===== config.mk =====
export PLATFORM = ihp-sg13g2
export DESIGN_NAME = uart_rx_module
export DESIGN_NICKNAME = d
export VERILOG_FILES = /design/src/rtl/uart_rx_module.sv
export SDC_FILE = /design/constraint.sdc
export NUM_CORES = 1
export LEC_CHECK = 0
export BUFFER_PORTS_ARGS = -buffer_cell sg13g2_buf_2
export CAP_MARGIN = 20
export CORE_MARGIN = 24
export CORE_UTILIZATION = 40
export CTS_BUF_LIST = sg13g2_buf_8
export DETAILED_ROUTE_END_ITERATION = 8
export GPL_TIMING_DRIVEN = 1
export MAX_ROUTING_LAYER = Metal4
export PLACE_DENSITY = 0.58
export SLEW_MARGIN = 30
export SYNTH_ARGS = -nofsm -noshare
export SYNTH_HDL_FRONTEND = slang
export SYNTH_SLANG_ARGS = --single-unit

===== constraint.sdc =====
create_clock -name clk -period 1.9 [get_ports clk]
set_clock_uncertainty 0.05 [all_clocks]
set_input_delay 0.095 -clock clk [delete_from_list [all_inputs] [get_ports clk]]
set_output_delay 0.095 -clock clk [all_outputs]
set_load 0.03 [all_outputs]

===== src/rtl/uart_rx_module.sv =====
// uart_rx_module
//   8N1 UART receiver feeding the UART transmitter. Synchronises rxd,
//   qualifies the start bit at mid-bit, samples eight data bits LSB first
//   and the stop bit at mid-bit, then publishes the byte on rx_data with a
//   multi-cycle rx_flag strobe that the transmitter edge-detects.
//
// Ports
//   clk        system clock
//   rst_n      synchronous active-low reset
//   rxd        asynchronous serial input, idle high
//   rx_data    last correctly framed byte
//   rx_flag    high for FLAG_HOLD cycles whenever rx_data is updated
//   frame_err  one-cycle pulse when the stop bit samples low
//   rx_busy    high whenever the receiver is not idle
module uart_rx_module #(
    parameter int unsigned CLKS_PER_BIT = 1433,
    parameter int unsigned HALF_BIT     = CLKS_PER_BIT / 2,
    parameter int unsigned FLAG_HOLD    = 4
) (
    input  logic       clk,
    input  logic       rst_n,
    input  logic       rxd,
    output logic [7:0] rx_data,
    output logic       rx_flag,
    output logic       frame_err,
    output logic       rx_busy
);

    localparam logic [15:0] BIT_LAST  = 16'(CLKS_PER_BIT - 1);
    localparam logic [15:0] HALF_LAST = 16'(HALF_BIT - 1);
    localparam logic [15:0] FLAG_LOAD = 16'(FLAG_HOLD);

    typedef enum logic [2:0] {
        IDLE,
        START,
        DATA,
        STOP,
        BREAK
    } state_t;

    state_t      state_q,     state_d;
    logic        s1_q,        s1_d;
    logic        s2_q,        s2_d;
    logic        s3_q,        s3_d;
    logic [15:0] clk_cnt_q,   clk_cnt_d;
    logic [3:0]  bit_cnt_q,   bit_cnt_d;
    logic [7:0]  shift_q,     shift_d;
    logic [7:0]  rx_data_q,   rx_data_d;
    logic [15:0] flag_cnt_q,  flag_cnt_d;
    logic        frame_err_q, frame_err_d;
    logic        fall;

    // Falling edge of the synchronised line: previous sample high, current low.
    assign fall = s3_q & ~s2_q;

    always_ff @(posedge clk) begin
        if (!rst_n) begin
            state_q     <= IDLE;
            // Line-side flops reset to the idle level so release of reset
            // cannot look like a start bit.
            s1_q        <= 1'b1;
            s2_q        <= 1'b1;
            s3_q        <= 1'b1;
            clk_cnt_q   <= '0;
            bit_cnt_q   <= '0;
            shift_q     <= '0;
            rx_data_q   <= '0;
            flag_cnt_q  <= '0;
            frame_err_q <= 1'b0;
        end else begin
            state_q     <= state_d;
            s1_q        <= s1_d;
            s2_q        <= s2_d;
            s3_q        <= s3_d;
            clk_cnt_q   <= clk_cnt_d;
            bit_cnt_q   <= bit_cnt_d;
            shift_q     <= shift_d;
            rx_data_q   <= rx_data_d;
            flag_cnt_q  <= flag_cnt_d;
            frame_err_q <= frame_err_d;
        end
    end

    always_comb begin
        s1_d        = rxd;
        s2_d        = s1_q;
        s3_d        = s2_q;
        state_d     = state_q;
        clk_cnt_d   = clk_cnt_q;
        bit_cnt_d   = bit_cnt_q;
        shift_d     = shift_q;
        rx_data_d   = rx_data_q;
        frame_err_d = 1'b0;
        // Flag hold counter runs independently of the frame FSM; a reload
        // below overrides the decrement.
        flag_cnt_d  = (flag_cnt_q != '0) ? flag_cnt_q - 16'd1 : '0;

        case (state_q)
            IDLE: begin
                clk_cnt_d = '0;
                bit_cnt_d = '0;
                if (fall) begin
                    state_d = START;
                end
            end

            START: begin
                if (clk_cnt_q == HALF_LAST) begin
                    clk_cnt_d = '0;
                    // A line that is high again at mid start bit was a glitch.
                    state_d   = s2_q ? IDLE : DATA;
                end else begin
                    clk_cnt_d = clk_cnt_q + 16'd1;
                end
            end

            DATA: begin
                if (clk_cnt_q == BIT_LAST) begin
                    clk_cnt_d                  = '0;
                    shift_d[bit_cnt_q[2:0]]    = s2_q;
                    bit_cnt_d                  = bit_cnt_q + 4'd1;
                    if (bit_cnt_q == 4'd7) begin
                        state_d = STOP;
                    end
                end else begin
                    clk_cnt_d = clk_cnt_q + 16'd1;
                end
            end

            STOP: begin
                if (clk_cnt_q == BIT_LAST) begin
                    clk_cnt_d = '0;
                    if (s2_q) begin
                        // Return to IDLE at mid stop bit so a following
                        // start bit is caught even with a one-bit stop.
                        rx_data_d  = shift_q;
                        flag_cnt_d = FLAG_LOAD;
                        state_d    = IDLE;
                    end else begin
                        frame_err_d = 1'b1;
                        state_d     = BREAK;
                    end
                end else begin
                    clk_cnt_d = clk_cnt_q + 16'd1;
                end
            end

            BREAK: begin
                // Absorb a held-low line so it raises only one framing error.
                clk_cnt_d = '0;
                if (s2_q) begin
                    state_d = IDLE;
                end
            end

            default: begin
                state_d = IDLE;
            end
        endcase
    end

    assign rx_data   = rx_data_q;
    assign rx_flag   = (flag_cnt_q != '0);
    assign frame_err = frame_err_q;
    assign rx_busy   = (state_q != IDLE);

endmodule


-- Word-level counts from Yosys, hierarchy flattened
Cells that the tools add are included.
- flip-flop bits (word level): 59
- input bits: 3
- output and inout bits: 11
- logic and storage cells: 65
- add/sub/neg operators: 3
- magnitude comparators: 2
- eq/ne operators: 13
- mux-type cells: 22
- bitwise logic cells: 2
- reductions and logical operators: 13
- operators with widths (kind ; number):
    $mux W16 ; 6
    $pmux W16 S3 ; 1
    $mux W3 ; 7
    $add A16 B1 Y16 const B ; 1
    $eq A16 B10 Y1 const B ; 1
    $eq A16 B11 Y1 const B ; 1
    $reduce_bool A16 Y1 ; 1
    $sub A16 B1 Y16 const B ; 1
    $pmux W3 S5 ; 1
    $ne A2 B2 Y1 const B ; 6
    $bwmux W8 ; 1
    $pmux W4 S2 ; 1
    $eq A3 B2 Y1 const B ; 2
    $reduce_and A3 Y1 ; 2
    $reduce_and A6 Y1 ; 1
    $reduce_bool A3 Y1 ; 2
    $add A4 B1 Y4 const B ; 1
    $eq A4 B3 Y1 const B ; 1
    $lt A3 B4 Y1 const B ; 1
    $mux W4 ; 1
    $reduce_and A2 Y1 ; 2
    $reduce_or A2 Y1 ; 2
    $demux W1 S3 ; 1
    $eq A3 B1 Y1 const B ; 1
    other kinds (9) ; 10

-- Longest topological paths before layout
Gate-level depths: netlist of the first run.
- depth in word-level cells: 5
- gate-level depth with buffers: 7

-- Worst setup path before layout of the first run
No wires, ideal clock.
- kind: reg-to-reg
- from: register clk_cnt_q[13]
- to: register shift_q[2]
- library setup time: 0.122 ns
- arrival time: 1.129 ns
- data required time: 1.728 ns
- setup slack: 0.599 ns
- stages on the path, launching flop included: 7
- buffers on the path: 1
- period minus slack after synthesis: 1.301 ns
- path through: dfrbpq_1 > or4_1 > nor4_2 > and3_1 > buf_8 > and4_1 > mux2_1
- longest elaborated chain between the ends: 2
- RTL lines (what ; RTL line ; source):
    start, declared ; 45 ; logic [15:0] clk_cnt_q, clk_cnt_d;
    start signal, assigned ; 75 ; clk_cnt_q <= clk_cnt_d;
    $eq A16 B11 Y1 ; 118 ; if (clk_cnt_q == BIT_LAST) begin
    $reduce_and A2 Y1 (no source line) ; -- ;
    end signal, assigned ; 77 ; shift_q <= shift_d;
    end, declared ; 47 ; logic [7:0] shift_q, shift_d;
Every way passes these cells.
A chain may end at the register's enable or synchronous reset.

-- Final worst setup path of the first run
- from: register clk_cnt_q[13]
- to: register flag_cnt_q[8]
- longest elaborated chain between the ends: 3
- RTL lines (what ; RTL line ; source):
    $eq A16 B11 Y1 ; 131 ; if (clk_cnt_q == BIT_LAST) begin
    $mux W16 ; 131 ;
    $mux W16 ; 98 ; case (state_q)
    end signal, assigned ; 79 ; flag_cnt_q <= flag_cnt_d;
    end, declared ; 49 ; logic [15:0] flag_cnt_q, flag_cnt_d;
Every way passes these cells.

==> impl_metrics.env, run 1 <==
export IMPL_wire_per_inst_um=19.74
export IMPL_setup_worst_path_class="reg -> reg"
export IMPL_critical_path_peak_fanout=7
export IMPL_post_route_period_util_pct=77.47
export IMPL_fp_coreArea_um2=13230
export IMPL_post_route_antenna_net_violation_count=0
export IMPL_timing_final_setup_violations=0
export IMPL_cts_htree_levels=4
export IMPL_antenna_diode_count=0
export IMPL_power_density_nw_per_um2=521.0
export IMPL_fanout_violations=1
export IMPL_finalWeightedCongestion=0.5500
export IMPL_netlist_instances=319
export IMPL_timing_critical_path_arrival_ns=1.52
export IMPL_syn2layout_area_growth_pct=17.38
export IMPL_status="complete, but fails checks"
export IMPL_rsz_0062_raised_after_global_routing="no"
export IMPL_wl_um=8172
export IMPL_mappedNetlistArea_um2=5470
export IMPL_worst_setup_path_end_kind="flip-flop"
export IMPL_worst_ep_required_time_ns=1.95
export IMPL_clk_path_buf_depth=2
export IMPL_violations_in_the_final_reports="fanout limit"
export IMPL_worst_setup_hold_path_clk_slew_ns=0.03
export IMPL_postSynthAreaPerCell_um2=17.15
export IMPL_initial_utilization_pct=41.36
export IMPL_vdd_drop_max_v=0.007269
export IMPL_tightest_hold_check_type="in -> reg"
export IMPL_die_w_um=164.9
export IMPL_timing_fmax_mhz=679.4
export IMPL_setup_total_negative_slack_ns=0
export IMPL_clock_sinks=59
export IMPL_post_synth_top_area_cell="dfrbpq_1"
export IMPL_detail_route_drc_violations=0
export IMPL_max_cap_viol_count=0
export IMPL_overflow=0
export IMPL_dp_slack_ns=0.3847
export IMPL_detailedRoute_firstPassIterationCount=4
export IMPL_report_final_slew_viol_count=0
export IMPL_via_count_of_the_first_global_routing_pass=2425
export IMPL_cts_tree="done"
export IMPL_detail_route_iter0_violations=113
export IMPL_yosys_register_bits=59
export IMPL_route_vias_total=2266
export IMPL_worst_slew_margin_rel_pct=88.56
export IMPL_yosys_warns=1
export IMPL_cts_resized_gates=0
export IMPL_drive_above_1_share_pct=8.937
export IMPL_design_final_nets=414
export IMPL_synth_seq_area_share_pct=52.84
export IMPL_cts_buffers_inserted=17
export IMPL_pin_count_of_the_biggest_net_entering_global_routing=17
export IMPL_finalWorstSetupSlack_ns=0.4280
export IMPL_rows=30
export IMPL_place_hpwl_um=6113
export IMPL_grt_usage_pct=6.197
export IMPL_finalWorstPathRequiredPeriod_ns=1.472
export IMPL_die_height_um=164.9
export IMPL_synth_ff_type="dfrbpq_1"
export IMPL_worst_pin_slew_ns=0.2868
export IMPL_num_tap_cells=0
export IMPL_synth_top_cells_by_area="dfrbpq_1 53%, nor2_1 4.8%, nand3_1 3.3%"
export IMPL_finalHoldViolations=0
export IMPL_num_io_pins=14
export IMPL_design_power_total_mw=3.345
export IMPL_clk_insertion_delay_late_ns=0.22
export IMPL_startpoint_type="flip-flop"
export IMPL_post_cts_repair_setup_buffers=0
export IMPL_die_area_um2=27210
export IMPL_synth_cell_types=33
export IMPL_root_buffer="buf_8"
export IMPL_yosys_area_top_type_share_pct=52.84
export IMPL_first_pass_grt_wire_length_um=13680
export IMPL_port_buffers=13
export IMPL_vias_per_cell=5.473
export IMPL_antenna_found_initial=0
export IMPL_total_leakage_power_nw=447.1
stage by stage:
stage / util (%) / instance area [um^2] / cells / hold slack, ns
after floorplan: - / 5891 / 377 / 0.1418
after global placement: 45.19 / 5977 / 391 / 0.2062
after detailed placement: 45.19 / 5977 / 391 / 0.2113
after CTS: 48.55 / 6421 / 414 / 0.02324
after global routing: 48.55 / 6421 / 414 / 0.04626
final: 48.55 / 6421 / 414 / 0.02946
repair_timing:
action                                  CTS  global route
hold buffers                              1             0
endpoints found under the hold margin     1             0
endpoints found under the setup margin    0             0
cell usage after synthesis (2+ instances only):
| cell | instances |
|---|---|
| buf_4 | 2 |
| nand4_1 | 10 |
| nand3_1 | 20 |
| or4_1 | 3 |
| o21ai_1 | 19 |
| a22oi_1 | 2 |
| and4_1 | 2 |
| xor2_1 | 12 |
| a21oi_1 | 15 |
| and2_1 | 13 |
| xnor2_1 | 9 |
| nor4_1 | 10 |
| nor2b_1 | 4 |
| buf_2 | 5 |
| dfrbpq_1 | 59 |
| mux2_1 | 9 |
| or3_1 | 5 |
| nor2_1 | 36 |
| or2_1 | 4 |
| inv_1 | 12 |
| nor3_1 | 11 |
| nor4_2 | 4 |
| buf_1 | 8 |
| and3_1 | 3 |
| nand2b_1 | 12 |
| nand2_1 | 23 |
metal layers:
metal / GRT usage, % / vias to the layer above / wire (um)
Metal2: 10.63 / 981 / 4336
Metal1: - / 1272 / -
Metal4: 0.08436 / 0 / 73
Metal5: - / - / 0
Metal3: 7.498 / 13 / 3761
worst paths after layout:
path                  from            end  slack, ns  cells past startpoint
min reg2reg           s1_q           s2_q       0.22                      1
max reg2reg  clk_cnt_q[13]  flag_cnt_q[8]       0.43                      6
max          clk_cnt_q[13]  flag_cnt_q[8]       0.43                      6
min                  rst_n           s2_q       0.03                      2
layout by cell type, fill, tap and decap left out, types with 9 or more instances in the layout:
cell and instances:
a21oi_1 15, and2_1 13, buf_1 17, buf_2 13, buf_8 17, dfrbpq_1 59, inv_1 17, mux2_1 9
nand2_1 23, nand2b_1 12, nand3_1 20, nand4_1 10, nor2_1 36, nor3_1 11, nor4_1 10, o21ai_1 19
tiehi 59, xnor2_1 9, xor2_1 12
cell families after synthesis:
| family | after synthesis | synth area share [%] |
|---|---|---|
| AO/OA/AOI/OAI | 37 | 6.301 |
| XOR/XNOR | 21 | 5.572 |
| buffers and inverters | 28 | 4.046 |
| flip-flops | 59 | 52.84 |
| multiplexers | 9 | 2.985 |
| other | 1 | 0.1327 |
| AND/OR/NAND/NOR | 164 | 28.13 |
worst max-delay path, stage by stage, from the launching register on:
cell,delay (ns)
dfrbpq_1,0.20
or4_1,0.22
nor4_2,0.25
nand4_1,0.20
nand3_1,0.19
buf_1,0.18
nor2_1,0.06
final cells by class:
class / instances / area [um^2]
flip-flops and latches: 59 / 2890
fillers: 807 / 6806
tie cells: 59 / 428.2
multi-input cells: 231 / 2351
clock buffers: 17 / 401.0
repair buffers: 31 / 257.6
inverters: 12 / 65.32
clock inverters: 5 / 27.22
report_power, final:
| part | switching, mW | total (mW) | internal (mW) |
|---|---|---|---|
| logic | 0.221 | 0.409 | 0.188 |
| clock network | 0.354 | 1.01 | 0.656 |
| registers | 0.0682 | 1.93 | 1.86 |
sequential cells by signal, indices dropped and copies added, names as in the netlist:
register,count
flag_cnt_q,16
state_q,3
shift_q,8
frame_err,1
rx_data,8
s3_q,1
s2_q,1
clk_cnt_q,16
s1_q,1
bit_cnt_q,4
(Power assumes the default switching activity.)
==> run 2: changes to the inputs <==
--- a/config.mk
+++ b/config.mk
@@ -13,7 +13,7 @@
 export DETAILED_ROUTE_END_ITERATION = 8
 export GPL_TIMING_DRIVEN = 1
 export MAX_ROUTING_LAYER = Metal4
-export PLACE_DENSITY = 0.58
+export PLACE_DENSITY = 0.61
 export SLEW_MARGIN = 30
 export SYNTH_ARGS = -nofsm -noshare
 export SYNTH_HDL_FRONTEND = slang
==> constraint.sdc (replaced) <==
create_clock -name clk -period 1.3 [get_ports clk]
set_clock_uncertainty 0.05 [all_clocks]
set_input_delay 0.065 -clock clk [delete_from_list [all_inputs] [get_ports clk]]
set_output_delay 0.065 -clock clk [all_outputs]
set_load 0.03 [all_outputs]
==> impl_metrics.env, run 2 (synthesis gave the netlist of run 1 again) <==
export IMPL_detailedRoute_firstPassIterationCount=4
export IMPL_final_cell_area_um2=6987
export IMPL_first_pass_grt_wire_length_um=14590
export IMPL_crit_path_top_delay_cell="and3_2"
export IMPL_design_final_nets=457
export IMPL_post_route_period_util_pct=100.9
export IMPL_port_buffers=13
export IMPL_cp_num_buf_inv=0
export IMPL_fp_coreArea_um2=13230
export IMPL_power_density_nw_per_um2=733.3
export IMPL_antenna_diode_count=0
export IMPL_timing_hold_ws_ns=0.1102
export IMPL_worst_slew_margin_rel_pct=89.30
export IMPL_vdd_drop_max_v=0.01232
export IMPL_rsz_0062_raised_after_global_routing="yes"
export IMPL_timing_fmax_mhz=762.2
export IMPL_final_cell_mix="59 x tiehi, 58 x dfrbpq_1, 44 x buf_1"
export IMPL_finalHoldViolations=0
export IMPL_rows=30
export IMPL_max_stage_delay_ns=0.24
export IMPL_clock_sinks=59
export IMPL_status="complete, but fails checks"
export IMPL_cts_tree="done"
export IMPL_share_clk_of_total_power_pct=29.3
export IMPL_grt_usage_pct=6.643
export IMPL_critical_path_top_delay_family="simple AND/OR/NAND/NOR gates"
export IMPL_antenna_found_initial=0
export IMPL_syn2layout_area_growth_pct=27.73
export IMPL_violations_in_the_final_reports="fanout limit, setup timing"
export IMPL_dp_slack_ns=-0.03348
export IMPL_overflow=0
export IMPL_total_leakage_power_nw=417.8
export IMPL_finalWorstSetupSlack_ns=-0.01206
export IMPL_drive_above_1_share_pct=16.63
export IMPL_intPower_mw=4.042
export IMPL_pin_count_of_the_biggest_net_entering_global_routing=17
export IMPL_max_cap_viol_count=0
export IMPL_initial_utilization_pct=41.36
export IMPL_clk_insertion_delay_late_ns=0.23
export IMPL_via_count_of_the_first_global_routing_pass=2509
export IMPL_route_vias_total=2457
export IMPL_wire_per_inst_um=19.77
export IMPL_clk_path_buf_depth=2
export IMPL_vias_per_cell=5.376
export IMPL_crit_path_cell_trace="or4_1 > nor4_2 > and3_2 > and4_1 > mux2_1"
export IMPL_timing_critical_path_arrival_ns=1.37
export IMPL_seq_power_share_pct=55.0
export IMPL_place_hpwl_um=6542
export IMPL_detail_route_drc_violations=0
export IMPL_worst_ep_required_time_ns=1.36
export IMPL_setup_worst_path_class="reg -> reg"
export IMPL_final_common_cell="tiehi"
export IMPL_timing_final_setup_violations=3
export IMPL_worst_setup_hold_path_clk_slew_ns=0.03
export IMPL_die_w_um=164.9
export IMPL_wl_um=9035
export IMPL_root_buffer="buf_8"
export IMPL_fanout_violations=1
export IMPL_placedInstanceArea_um2=6254
export IMPL_critical_path_peak_fanout=7
export IMPL_switching_share_of_power_pct=21.10
export IMPL_worst_setup_path_end_kind="flip-flop"
export IMPL_num_tap_cells=0
export IMPL_post_route_antenna_net_violation_count=0
export IMPL_finalWorstPathRequiredPeriod_ns=1.312
export IMPL_tightest_hold_check_type="in -> reg"
export IMPL_cts_htree_levels=4
export IMPL_combPwrFrac_pct=15.7
export IMPL_report_final_slew_viol_count=0
export IMPL_cts_buffers_inserted=17
export IMPL_detail_route_iter0_violations=171
export IMPL_num_io_pins=14
export IMPL_startpoint_type="flip-flop"
export IMPL_layout_filler_cells=774
export IMPL_net_switching_power_mw=1.081
export IMPL_die_area_um2=27210
export IMPL_finalWeightedCongestion=0.5611
export IMPL_die_height_um=164.9
export IMPL_reg_top3="clk_cnt_q (16), flag_cnt_q (16)"
export IMPL_worst_pin_slew_ns=0.2682
-- run 2: cell count changes in the layout (fill, tap and decap cells not counted), sizes merged --
cell	delta
buf	+43
-- run 2: timing repair --
action	4_1_cts	5_1_grt
resized for setup	4	35
setup buffers	1	8
setup endpoints to repair	16	50
pin swaps	1	22
hold buffers	1	0
hold endpoints to repair	1	0
-- run 2: cell type report --
type	instances	area, um^2	share of cell area, %
clock buffer	17	401.0	5.739
inverter	12	65.32	0.9348
multi-input combinational	231	2478	35.47
timing repair buffer	74	694.9	9.945
tie	59	428.2	6.128
sequential	59	2892	41.39
clock inverter	5	27.22	0.3895
-- run 2: final timing paths --
path / startpoint / endpoint / slack, ns / cells past startpoint
setup / recovery: clk_cnt_q[12] / shift_q[2] / -0.01 / 5
hold / removal: rst_n / clk_cnt_q[10] / 0.11 / 5
setup reg to reg: clk_cnt_q[12] / shift_q[2] / -0.01 / 5
hold reg to reg: s1_q / s2_q / 0.22 / 1
-- run 2: through the flow --
stage / util (%) / instances / power [mW] / TNS, ns
3_3_place_gp: 47.28 / 425 / 3.462 / -0.02973
4_1_cts: 50.82 / 449 / 5.012 / -0.01986
2_1_floorplan: - / 377 / 3.309 / 0
6_report: 52.83 / 457 / 5.124 / -0.01571
3_5_place_dp: 47.28 / 425 / 3.489 / -0.1642
5_1_grt: 52.83 / 457 / 5.331 / -2.029
-- run 2: worst min-delay path: cells and delay by family --
kind                   cells  cell delay (ns)
and+or+nand+nor            2             0.10
buffers and inverters      1             0.07
AOI/OAI and AO/OA          2             0.11
-- run 2: per-layer routing --
metal	GRT usage (%)	vias to the layer above	routed length (um)
Metal1	-	1366	-
Metal2	11.54	1050	4924
Metal3	7.995	41	3924
Metal4	0	0	186
Metal5	-	-	0
-- run 2: power groups by stage --
stage | clock network (mW) | logic, mW | registers [mW]
after floorplan | 0 | 0.499 | 2.81
after global placement | 0 | 0.638 | 2.82
after detailed placement | 0 | 0.659 | 2.83
after CTS | 1.53 | 0.669 | 2.81
after global routing | 1.62 | 0.880 | 2.84
final | 1.50 | 0.804 | 2.82
==> run 3: changes to the inputs <==
--- a/config.mk
+++ b/config.mk
@@ -13,7 +13,8 @@
 export DETAILED_ROUTE_END_ITERATION = 8
 export GPL_TIMING_DRIVEN = 1
 export MAX_ROUTING_LAYER = Metal4
-export PLACE_DENSITY = 0.61
+export PLACE_DENSITY = 0.72
+export REMOVE_ABC_BUFFERS = 1
 export SLEW_MARGIN = 30
 export SYNTH_ARGS = -nofsm -noshare
 export SYNTH_HDL_FRONTEND = slang
==> impl_metrics.env, run 3 (synthesis gave the netlist of run 1 again) <==
export IMPL_cp_common_cell="buf_2"
export IMPL_crit_path_cell_trace="or4_1 > nor4_2 > buf_2 > buf_2 > buf_8 > nand4_1 > mux2_1 > a21oi_1"
export IMPL_die_area_um2=27210
export IMPL_num_tap_cells=0
export IMPL_wl_um=8855
export IMPL_dp_slack_ns=-0.1066
export IMPL_placedInstanceArea_um2=6232
export IMPL_startpoint_type="flip-flop"
export IMPL_detailedRoute_firstPassIterationCount=4
export IMPL_design_final_nets=456
export IMPL_worst_ep_required_time_ns=1.34
export IMPL_antenna_diode_count=0
export IMPL_via_count_of_the_first_global_routing_pass=2508
export IMPL_clk_path_buf_depth=2
export IMPL_violations_in_the_final_reports="fanout limit, setup timing"
export IMPL_overflow=0
export IMPL_worst_setup_path_end_kind="flip-flop"
export IMPL_cts_htree_levels=4
export IMPL_grt_use_metal4_pct=0
export IMPL_die_height_um=164.9
export IMPL_critical_path_peak_fanout=8
export IMPL_tightest_hold_check_type="reg -> reg"
export IMPL_cts_tree="done"
export IMPL_rsz_0062_raised_after_global_routing="yes"
export IMPL_initial_utilization_pct=41.36
export IMPL_finalHoldViolations=0
export IMPL_finalWeightedCongestion=0.5381
export IMPL_wire_per_inst_um=19.42
export IMPL_detail_route_iter0_violations=193
export IMPL_post_route_period_util_pct=100.5
export IMPL_reg_top3="clk_cnt_q (16), flag_cnt_q (16)"
export IMPL_cp_num_buf_inv=3
export IMPL_antenna_found_initial=0
export IMPL_final_common_cell="tiehi"
export IMPL_rows=30
export IMPL_timing_final_setup_violations=1
export IMPL_worst_slew_margin_rel_pct=89.11
export IMPL_max_stage_delay_ns=0.22
export IMPL_setup_worst_path_class="reg -> reg"
export IMPL_place_hpwl_um=6456
export IMPL_layout_filler_cells=755
export IMPL_die_w_um=164.9
export IMPL_total_leakage_power_nw=424.9
export IMPL_post_route_antenna_net_violation_count=0
export IMPL_worst_pin_slew_ns=0.2731
export IMPL_timing_fmax_mhz=765.4
export IMPL_crit_path_top_delay_cell="or4_1"
export IMPL_max_cap_viol_count=0
export IMPL_grt_usage_pct=6.551
export IMPL_global_route_usage_metal3_pct=7.146
export IMPL_timing_critical_path_arrival_ns=1.35
export IMPL_metal2_usage_pct=12.33
export IMPL_root_buffer="buf_8"
export IMPL_report_final_slew_viol_count=0
export IMPL_gr_max_usage_layer="Metal2"
export IMPL_port_buffers=13
export IMPL_status="complete, but fails checks"
export IMPL_vdd_drop_max_v=0.01352
export IMPL_fp_coreArea_um2=13230
export IMPL_drive_above_1_share_pct=16.23
export IMPL_detail_route_drc_violations=0
export IMPL_finalWorstPathRequiredPeriod_ns=1.306
export IMPL_final_cell_mix="59 x tiehi, 56 x dfrbpq_1, 42 x buf_1"
export IMPL_first_pass_grt_wire_length_um=14480
export IMPL_worst_setup_hold_path_clk_slew_ns=0.03
export IMPL_clock_sinks=59
export IMPL_num_io_pins=14
export IMPL_power_density_nw_per_um2=729.3
export IMPL_final_cell_area_um2=6947
export IMPL_multi_input_comb_area_um2=2449
export IMPL_fanout_violations=1
export IMPL_seq_area_um2=2896
export IMPL_timing_hold_ws_ns=0.2145
export IMPL_cts_buffers_inserted=17
export IMPL_design_power_total_mw=5.067
export IMPL_clk_insertion_delay_late_ns=0.22
export IMPL_route_vias_total=2457
export IMPL_finalWorstSetupSlack_ns=-0.006482
export IMPL_vias_per_cell=5.388
export IMPL_pin_count_of_the_biggest_net_entering_global_routing=17
export IMPL_critical_path_top_delay_family="simple AND/OR/NAND/NOR gates"
export IMPL_syn2layout_area_growth_pct=27.00
export IMPL_postLayoutCoreUtil_pct=52.52
==> run 3: cell types whose count changed in the layout (fill, tap and decap cells not counted), sizes merged <==
cell         change
buf              -2
dlygate4sd3      +1
==> run 3: worst reg2reg max path: stages, from the launching register on <==
cell and delay (ns):
dfrbpq_1 0.17, or4_1 0.22, nor4_2 0.09, buf_2 0.13, buf_2 0.09, buf_8 0.08
nand4_1 0.13, mux2_1 0.16, a21oi_1 0.06
==> run 3: cell type report <==
class / instances / share of cell area [%]
Multi-Input combinational cell: 231 / 35.26
Tie cell: 59 / 6.163
Clock buffer: 17 / 5.772
Inverter: 12 / 0.9402
Sequential cell: 59 / 41.68
Timing Repair Buffer: 73 / 9.794
Clock inverter: 5 / 0.3917
==> run 3: final timing paths <==
| path | start | end | slack (ns) | cells after the start |
|---|---|---|---|---|
| max reg2reg | clk_cnt_q[12] | bit_cnt_q[2] | -0.006 | 8 |
| max | clk_cnt_q[12] | bit_cnt_q[2] | -0.006 | 8 |
| min | s1_q | s2_q | 0.21 | 1 |
| min reg2reg | s1_q | s2_q | 0.21 | 1 |
==> run 3: through the flow <==
step / setup TNS [ns] / std cells
5_1_grt: -1.109 / 456
6_report: -0.006482 / 456
3_5_place_dp: -1.157 / 421
2_1_floorplan: -15.52 / 361
4_1_cts: 0 / 446
3_3_place_gp: -0.2022 / 421
==> run 3: where the power goes <==
group          internal [mW]  switching [mW]  total, mW
clock                  0.959           0.531       1.49
sequential              2.71          0.0930       2.81
combinational          0.357           0.412      0.769
total                   4.03            1.04       5.07
==> run 3: what timing repair did <==
item / 4_1_cts / 5_1_grt
endpoints found under the hold margin: 2 / 0
endpoints found under the setup margin: 38 / 41
resized for setup: 3 / 31
hold buffers: 2 / 0
setup buffers: 1 / 10
pin swaps: 1 / 23
gates cloned: 0 / 0
==> run 3: layer usage <==
layer	routed length (um)	vias to the layer above	share of wire, %
Metal3	3528	39	40
Metal4	204	0	2.3
Metal1	-	1360	-
Metal2	5121	1058	58
Metal5	0	-	0
